## config.mk

```make
export PLATFORM = ihp-sg13g2
export DESIGN_NAME = matmul_tile_sequencer
export DESIGN_NICKNAME = d
export VERILOG_FILES = /design/src/rtl/matmul_tile_sequencer.sv
export SDC_FILE = /design/constraint.sdc
export NUM_CORES = 1
export LEC_CHECK = 0
export BUFFER_PORTS_ARGS = -buffer_cell sg13g2_buf_2
export CORE_MARGIN = 20
export CORE_UTILIZATION = 39
export DETAILED_ROUTE_END_ITERATION = 7
export GPL_ROUTABILITY_DRIVEN = 0
export GPL_TIMING_DRIVEN = 0
export PLACE_DENSITY_LB_ADDON = 0.25
export SKIP_LAST_GASP = 1
export SYNTH_ARGS = -nofsm -noshare
export SYNTH_HDL_FRONTEND = slang
export SYNTH_SLANG_ARGS = --single-unit
```

## constraint.sdc

```tcl
create_clock -name clk_i -period 2.4 [get_ports clk_i]
set_clock_uncertainty 0.2 [all_clocks]
set_input_delay 0.6 -clock clk_i [delete_from_list [all_inputs] [get_ports clk_i]]
set_output_delay 0.6 -clock clk_i [all_outputs]
set_load 0.005 [all_outputs]
```

## src/rtl/matmul_tile_sequencer.sv

```systemverilog
// -----------------------------------------------------------------------------
// matmul_tile_sequencer
//
// Sequences one tile multiply on the systolic array wrapper. A start command
// carries the inner dimension K and the A/B operand base addresses. The
// sequencer then:
//   1. streams K lockstep read beats from the A/B operand buffers,
//   2. drives the wrapper's en/last in step with the returned read data,
//   3. waits out the fill/drain latency, and
//   4. flags the SIZE result rows as they leave the drain array.
// It is the only master of the array's en/last.
//
// Ports
//   clk_i        clock
//   rst_ni       asynchronous active-low reset
//   start_i      job request, sampled only while idle
//   k_len_i      number of K beats for the job (0 completes at once)
//   a_base_i     A buffer start address
//   b_base_i     B buffer start address
//   abort_i      synchronous cancel of the running job
//   rd_req_o     operand read request (A and B in lockstep)
//   rd_addr_a_o  A read address
//   rd_addr_b_o  B read address
//   rd_gnt_i     buffer accepts the read this cycle; data returns next cycle
//   sa_en_o      to wrapper en_i
//   sa_last_o    to wrapper last_i
//   res_valid_o  wrapper c output holds a valid result row this cycle
//   res_row_o    index of that row, 0..SIZE-1
//   busy_o       high whenever a job is in progress
//   done_o       one-cycle pulse at job completion
// -----------------------------------------------------------------------------
module matmul_tile_sequencer #(
  parameter int SIZE      = 4,
  parameter int K_W       = 16,
  parameter int ADDR_W    = 10,
  parameter int DRAIN_LAT = 2 * SIZE + 3
) (
  input  logic                     clk_i,
  input  logic                     rst_ni,
  input  logic                     start_i,
  input  logic [K_W-1:0]           k_len_i,
  input  logic [ADDR_W-1:0]        a_base_i,
  input  logic [ADDR_W-1:0]        b_base_i,
  input  logic                     abort_i,
  output logic                     rd_req_o,
  output logic [ADDR_W-1:0]        rd_addr_a_o,
  output logic [ADDR_W-1:0]        rd_addr_b_o,
  input  logic                     rd_gnt_i,
  output logic                     sa_en_o,
  output logic                     sa_last_o,
  output logic                     res_valid_o,
  output logic [$clog2(SIZE)-1:0]  res_row_o,
  output logic                     busy_o,
  output logic                     done_o
);

  localparam int ROW_W = $clog2(SIZE);
  localparam int CNT_W = $clog2(DRAIN_LAT + 1);

  typedef enum logic [2:0] {
    ST_IDLE,
    ST_FEED,
    ST_FLUSH,
    ST_COLLECT,
    ST_DONE
  } state_t;

  state_t              state_q, state_d;
  logic [K_W-1:0]      k_len_q;
  logic [ADDR_W-1:0]   a_base_q, b_base_q;
  logic [K_W-1:0]      beat_q;
  logic [CNT_W-1:0]    drain_q;
  logic [ROW_W-1:0]    row_q;
  logic                en_q, last_q;

  // A grant only counts while feeding and not being cancelled; abort wins
  // over a coincident grant so that beat's data never enters the array.
  logic grant_ok;
  logic final_beat;
  logic accept_job;

  assign grant_ok   = (state_q == ST_FEED) && rd_gnt_i && !abort_i;
  assign final_beat = grant_ok && (beat_q == k_len_q - K_W'(1));
  assign accept_job = (state_q == ST_IDLE) && start_i && (k_len_i != '0);

  // ---------------------------------------------------------------------------
  // Next-state logic
  // ---------------------------------------------------------------------------
  always_comb begin
    // NOTE: default first so every path assigns state_d; otherwise a latch is inferred.
    state_d = state_q;
    unique case (state_q)
      ST_IDLE: begin
        if (start_i) begin
          state_d = (k_len_i != '0) ? ST_FEED : ST_DONE;
        end
      end
      ST_FEED: begin
        if (abort_i)         state_d = ST_IDLE;
        else if (final_beat) state_d = ST_FLUSH;
      end
      ST_FLUSH: begin
        if (abort_i)              state_d = ST_IDLE;
        else if (drain_q == '0)   state_d = ST_COLLECT;
      end
      ST_COLLECT: begin
        if (abort_i)                          state_d = ST_IDLE;
        else if (row_q == ROW_W'(SIZE - 1))   state_d = ST_DONE;
      end
      ST_DONE: begin
        state_d = ST_IDLE;
      end
      default: state_d = ST_IDLE;
    endcase
  end

  // ---------------------------------------------------------------------------
  // State, job registers and counters
  // ---------------------------------------------------------------------------
  always_ff @(posedge clk_i or negedge rst_ni) begin
    if (!rst_ni) begin
      state_q  <= ST_IDLE;
      k_len_q  <= '0;
      a_base_q <= '0;
      b_base_q <= '0;
      beat_q   <= '0;
      drain_q  <= '0;
      row_q    <= '0;
      en_q     <= 1'b0;
      last_q   <= 1'b0;
    end else begin
      // NOTE: non-blocking assignments so every register samples pre-edge values.
      state_q <= state_d;

      if (accept_job) begin
        k_len_q  <= k_len_i;
        a_base_q <= a_base_i;
        b_base_q <= b_base_i;
        beat_q   <= '0;
      end else if (grant_ok) begin
        beat_q <= beat_q + K_W'(1);
      end

      // Read data returns one cycle after its grant, so en/last are the
      // grant (and final-grant) flags delayed by one register.
      en_q   <= grant_ok;
      last_q <= final_beat;

      // Drain countdown is armed on the same edge that raises sa_last_o, so
      // it reads DRAIN_LAT during the last cycle and reaches 0 DRAIN_LAT
      // cycles later; COLLECT then begins DRAIN_LAT+1 cycles after last.
      if (final_beat) begin
        drain_q <= CNT_W'(DRAIN_LAT);
      end else if (state_q == ST_FLUSH && drain_q != '0) begin
        drain_q <= drain_q - CNT_W'(1);
      end

      // Row index only advances while staying in COLLECT; any exit clears
      // it so the next job starts at row 0.
      if (state_q == ST_COLLECT && state_d == ST_COLLECT) begin
        row_q <= row_q + ROW_W'(1);
      end else begin
        row_q <= '0;
      end
    end
  end

  // ---------------------------------------------------------------------------
  // Outputs
  // ---------------------------------------------------------------------------
  // Addresses are forced to 0 outside FEED so the buffers see a quiet bus;
  // the sum wraps naturally modulo 2^ADDR_W.
  assign rd_req_o    = (state_q == ST_FEED);
  assign rd_addr_a_o = rd_req_o ? a_base_q + ADDR_W'(beat_q) : '0;
  assign rd_addr_b_o = rd_req_o ? b_base_q + ADDR_W'(beat_q) : '0;
  assign sa_en_o     = en_q;
  assign sa_last_o   = last_q;
  assign res_valid_o = (state_q == ST_COLLECT);
  assign res_row_o   = row_q;
  assign busy_o      = (state_q != ST_IDLE);
  assign done_o      = (state_q == ST_DONE);

endmodule
```

==> impl_metrics.yaml <==
status:
  status: "complete, but fails checks"
  violations: "fanout limit, setup timing"
finish:
  drive_gt1_frac: 0.219
  fin_area_sq_um: 8850
  final_nets: 631
  insertedDiodeCount: 0
  area_growth_pct: 21.9
  fill_cells: 1050
sta:
  worst_slack_ps: -280
  worstMarginPinSlew_ps: 356
  hold_violations: 0
  rsz0062_at_grt: "true"
  hold_slack_ps: 124
  period_share: 1.12
  finalMaxSlewViolations: 0
  fmax_mhz: 373
  setup_viol: 9
  fin_crit_ps: 2680
  relSlewSlack: 0.858
  drv_fanout: 1
run:
  cap_violations: 0
setup_path:
  start_kind: "flip-flop"
  crit_end: "rd_addr_b_o[8]"
  worstRegToRegCells: 11
  cp_max_fo: 7
  cp.required_ps: 1600
  r2r_end: "beat_q[15]"
  worstSetupEndpointType: "output pin"
  critPathArrivalTime_ps: 1880
  r2r-start: "state_q[2]"
  path_class: "flip-flop to output pin"
  rrSetupSlack_ps: 260
  crit_start: "beat_q[4]"
synth:
  syn_area_sq_um: 7250
  synth_cell_type_count: 30
  ys_seq_elements: 63
  synth_xor_area_frac: 0.120
  synth_comb_area_leader: "simple AND/OR/NAND/NOR gates"
  yosys-mux-area-fraction: 0.0925
  synth_compound_area_frac: 0.0808
  syn_inst: 455
  syn-num-nets: 496
  avgSynthCellArea_sq_um: 15.9
  ys_seq_area_frac: 0.425
  synth_warnings: 1
  yosys.area_share.simple: 0.227
clock_network:
  cts_tree: "built"
  root_buffer: "buf_4"
  cts_made_buffers: 17
  cts_sinks: 63
  clk_latency_ps: 340
  cts_buffer_depth: 2
  path_clk_slew_ps: 30
  htreeDepth: 4
detailed_routing:
  post_drt_wl_per_cell_um: 25.5
  route.metal4.wl_um: 264
  post_drt_via_cell_ratio: 5.97
  drc: 0
  first_iter_violations: 210
  drtAntennaViolNets: 0
  first_pass_iters: 4
  metal2Wirelength_mm: 7.91
  top_layer_used: "Metal4"
  routed_wl_mm: 15.0
  via_count: 3516
  metal3WireLength_mm: 6.87
floorplan:
  row_count: 35
  die-width_um: 176
  die_h_um: 176
  io_pins: 69
  dieArea_sq_um: 31100
  num_tap_cells: 0
  initial_core_util: 0.404
  fp.coreArea_sq_um: 18000
hold_path:
  hp-class: "flip-flop to flip-flop"
  min_from: "drain_q[3]"
  holdPathStages: 2
placed_design:
  portBuffers: 67
  dp_hpwl_mm: 11.8
  place_area_sq_um: 8060
power:
  p_leak_nw: 625
  ir_drop_mv: 6.96
  power_frac_clock: 0.255
  seq_power_share: 0.535
  switchingPower_mw: 0.722
  p_per_area_nw_per_um2: 361
  p_int_mw: 2.47
  p_comb_frac: 0.210
  p_sw_frac: 0.226
global_route:
  grt_antenna_before_repair: 0
  gr-total-overflow: 0
  grt_max_degree: 17
  grt_pass1_wl_mm: 23.1
  grt_pass1_vias: 3573
  grt_usage: 0.0669
==> through the flow <==
| step | std cells | worst slack, ps | TNS [ps] | utilization | total power, mW |
|---|---|---|---|---|---|
| after floorplan | 455 | 133 | 0 | - | 2.11 |
| after global routing | 589 | -394 | -2460 | 0.492 | 3.33 |
| after CTS | 582 | -240 | -1000 | 0.487 | 3.20 |
| after global placement | 522 | -184 | -553 | 0.437 | 2.30 |
| final | 589 | -280 | -1340 | 0.492 | 3.19 |
| after detailed placement | 549 | -191 | -861 | 0.448 | 2.33 |
==> layer usage <==
layer,track usage,up-vias
Metal3,0.112,64
Metal5,0,-
Metal2,0.161,1583
Metal4,0,0
Metal1,-,1869
==> synthesized netlist by cell type <==
cell       n  area (sq um)
dfrbpq_1  63          3090
nor2_1    59           428
xnor2_1   41           595
nand2_1   38           276
mux2_1    37           671
a21oi_1   25           227
o21ai_1   24           218
buf_1     22           160
xor2_1    19           276
inv_1     16          87.1
nor3_1    14           127
and2_1     9          81.6
nand2b_1   9          81.6
nand3_1    9          81.6
nor4_1     9          98.0
buf_2      8          72.6
nand4_1    8          87.1
nor2b_1    6          54.4
or3_1      6          76.2
or4_1      6          87.1
a221oi_1   5          72.6
and4_1     5          72.6
a22oi_1    4          43.4
buf_8      3          70.8
or2_1      3          27.2
a21o_1     2          25.4
nand3b_1   2          25.4
and3_1     1          12.7
nor2_2     1          10.9
nor4_2     1          21.8
==> flip-flops by register name (all words and copies together), names as in the netlist <==
register,count
sa_last_o,1
res_row_o,2
state_q,3
beat_q,16
drain_q,4
k_len_q,16
sa_en_o,1
b_base_q,10
a_base_q,10
==> critical path, cell delays in order (launching register included) <==
cell and delay (ps):
dfrbpq_2 190, buf_8 80, buf_16 70, a221oi_1 190, o21ai_1 100, nand4_1 90
buf_2 100, a21oi_2 30, or4_1 210, o21ai_1 140, buf_1 110, xnor2_1 70
nor2_1 90, buf_2 100
==> area by class of cell <==
cell class	instances	area [sq um]	area share
multi-input cells	343	3840	0.434
flip-flops and latches	63	3090	0.350
repair buffers	118	1110	0.125
clock buffers	17	392	0.0443
plain buffers	31	323	0.0365
inverters	16	87.1	0.00985
clock inverters	1	5.44	0.000615
==> power groups by stage <==
stage | sequential (mW) | clock, mW | combinational, mW
3_5_place_dp | 1.72 | 0 | 0.615
2_1_floorplan | 1.69 | 0 | 0.425
4_1_cts | 1.71 | 0.827 | 0.666
5_1_grt | 1.72 | 0.874 | 0.741
3_3_place_gp | 1.71 | 0 | 0.582
6_report | 1.70 | 0.813 | 0.671
==> cells in the final DEF, fill, tap and decap left out, types with 13 or more instances in the layout <==
cell / n
mux2_1: 37
buf_1: 56
buf_8: 23
xor2_1: 19
xnor2_1: 41
buf_2: 83
o21ai_1: 24
a21oi_1: 21
inv_1: 17
nor2_1: 55
dfrbpq_1: 60
nor3_1: 13
nand2_1: 35
==> worst min path at each step <==
stage	endpoint
after floorplan	res_row_o[0]
after global placement	res_row_o[0]
after detailed placement	drain_q[3]
after CTS	drain_q[2]
after global routing	k_len_q[14]
final	drain_q[2]
==> cell families after synthesis <==
logic type / after synthesis
flip-flops: 63
XOR/XNOR: 60
multiplexers: 37
buffers and inverters: 49
AO/OA/AOI/OAI: 60
AND/OR/NAND/NOR: 186
==> timing repair <==
action | in CTS | in global routing
pin swaps | 16 | 17
hold buffers | 0 | 0
resized for setup | 34 | 11
endpoints found under the setup margin | 16 | 15
setup buffers | 17 | 10
(Power assumes the default switching activity.)
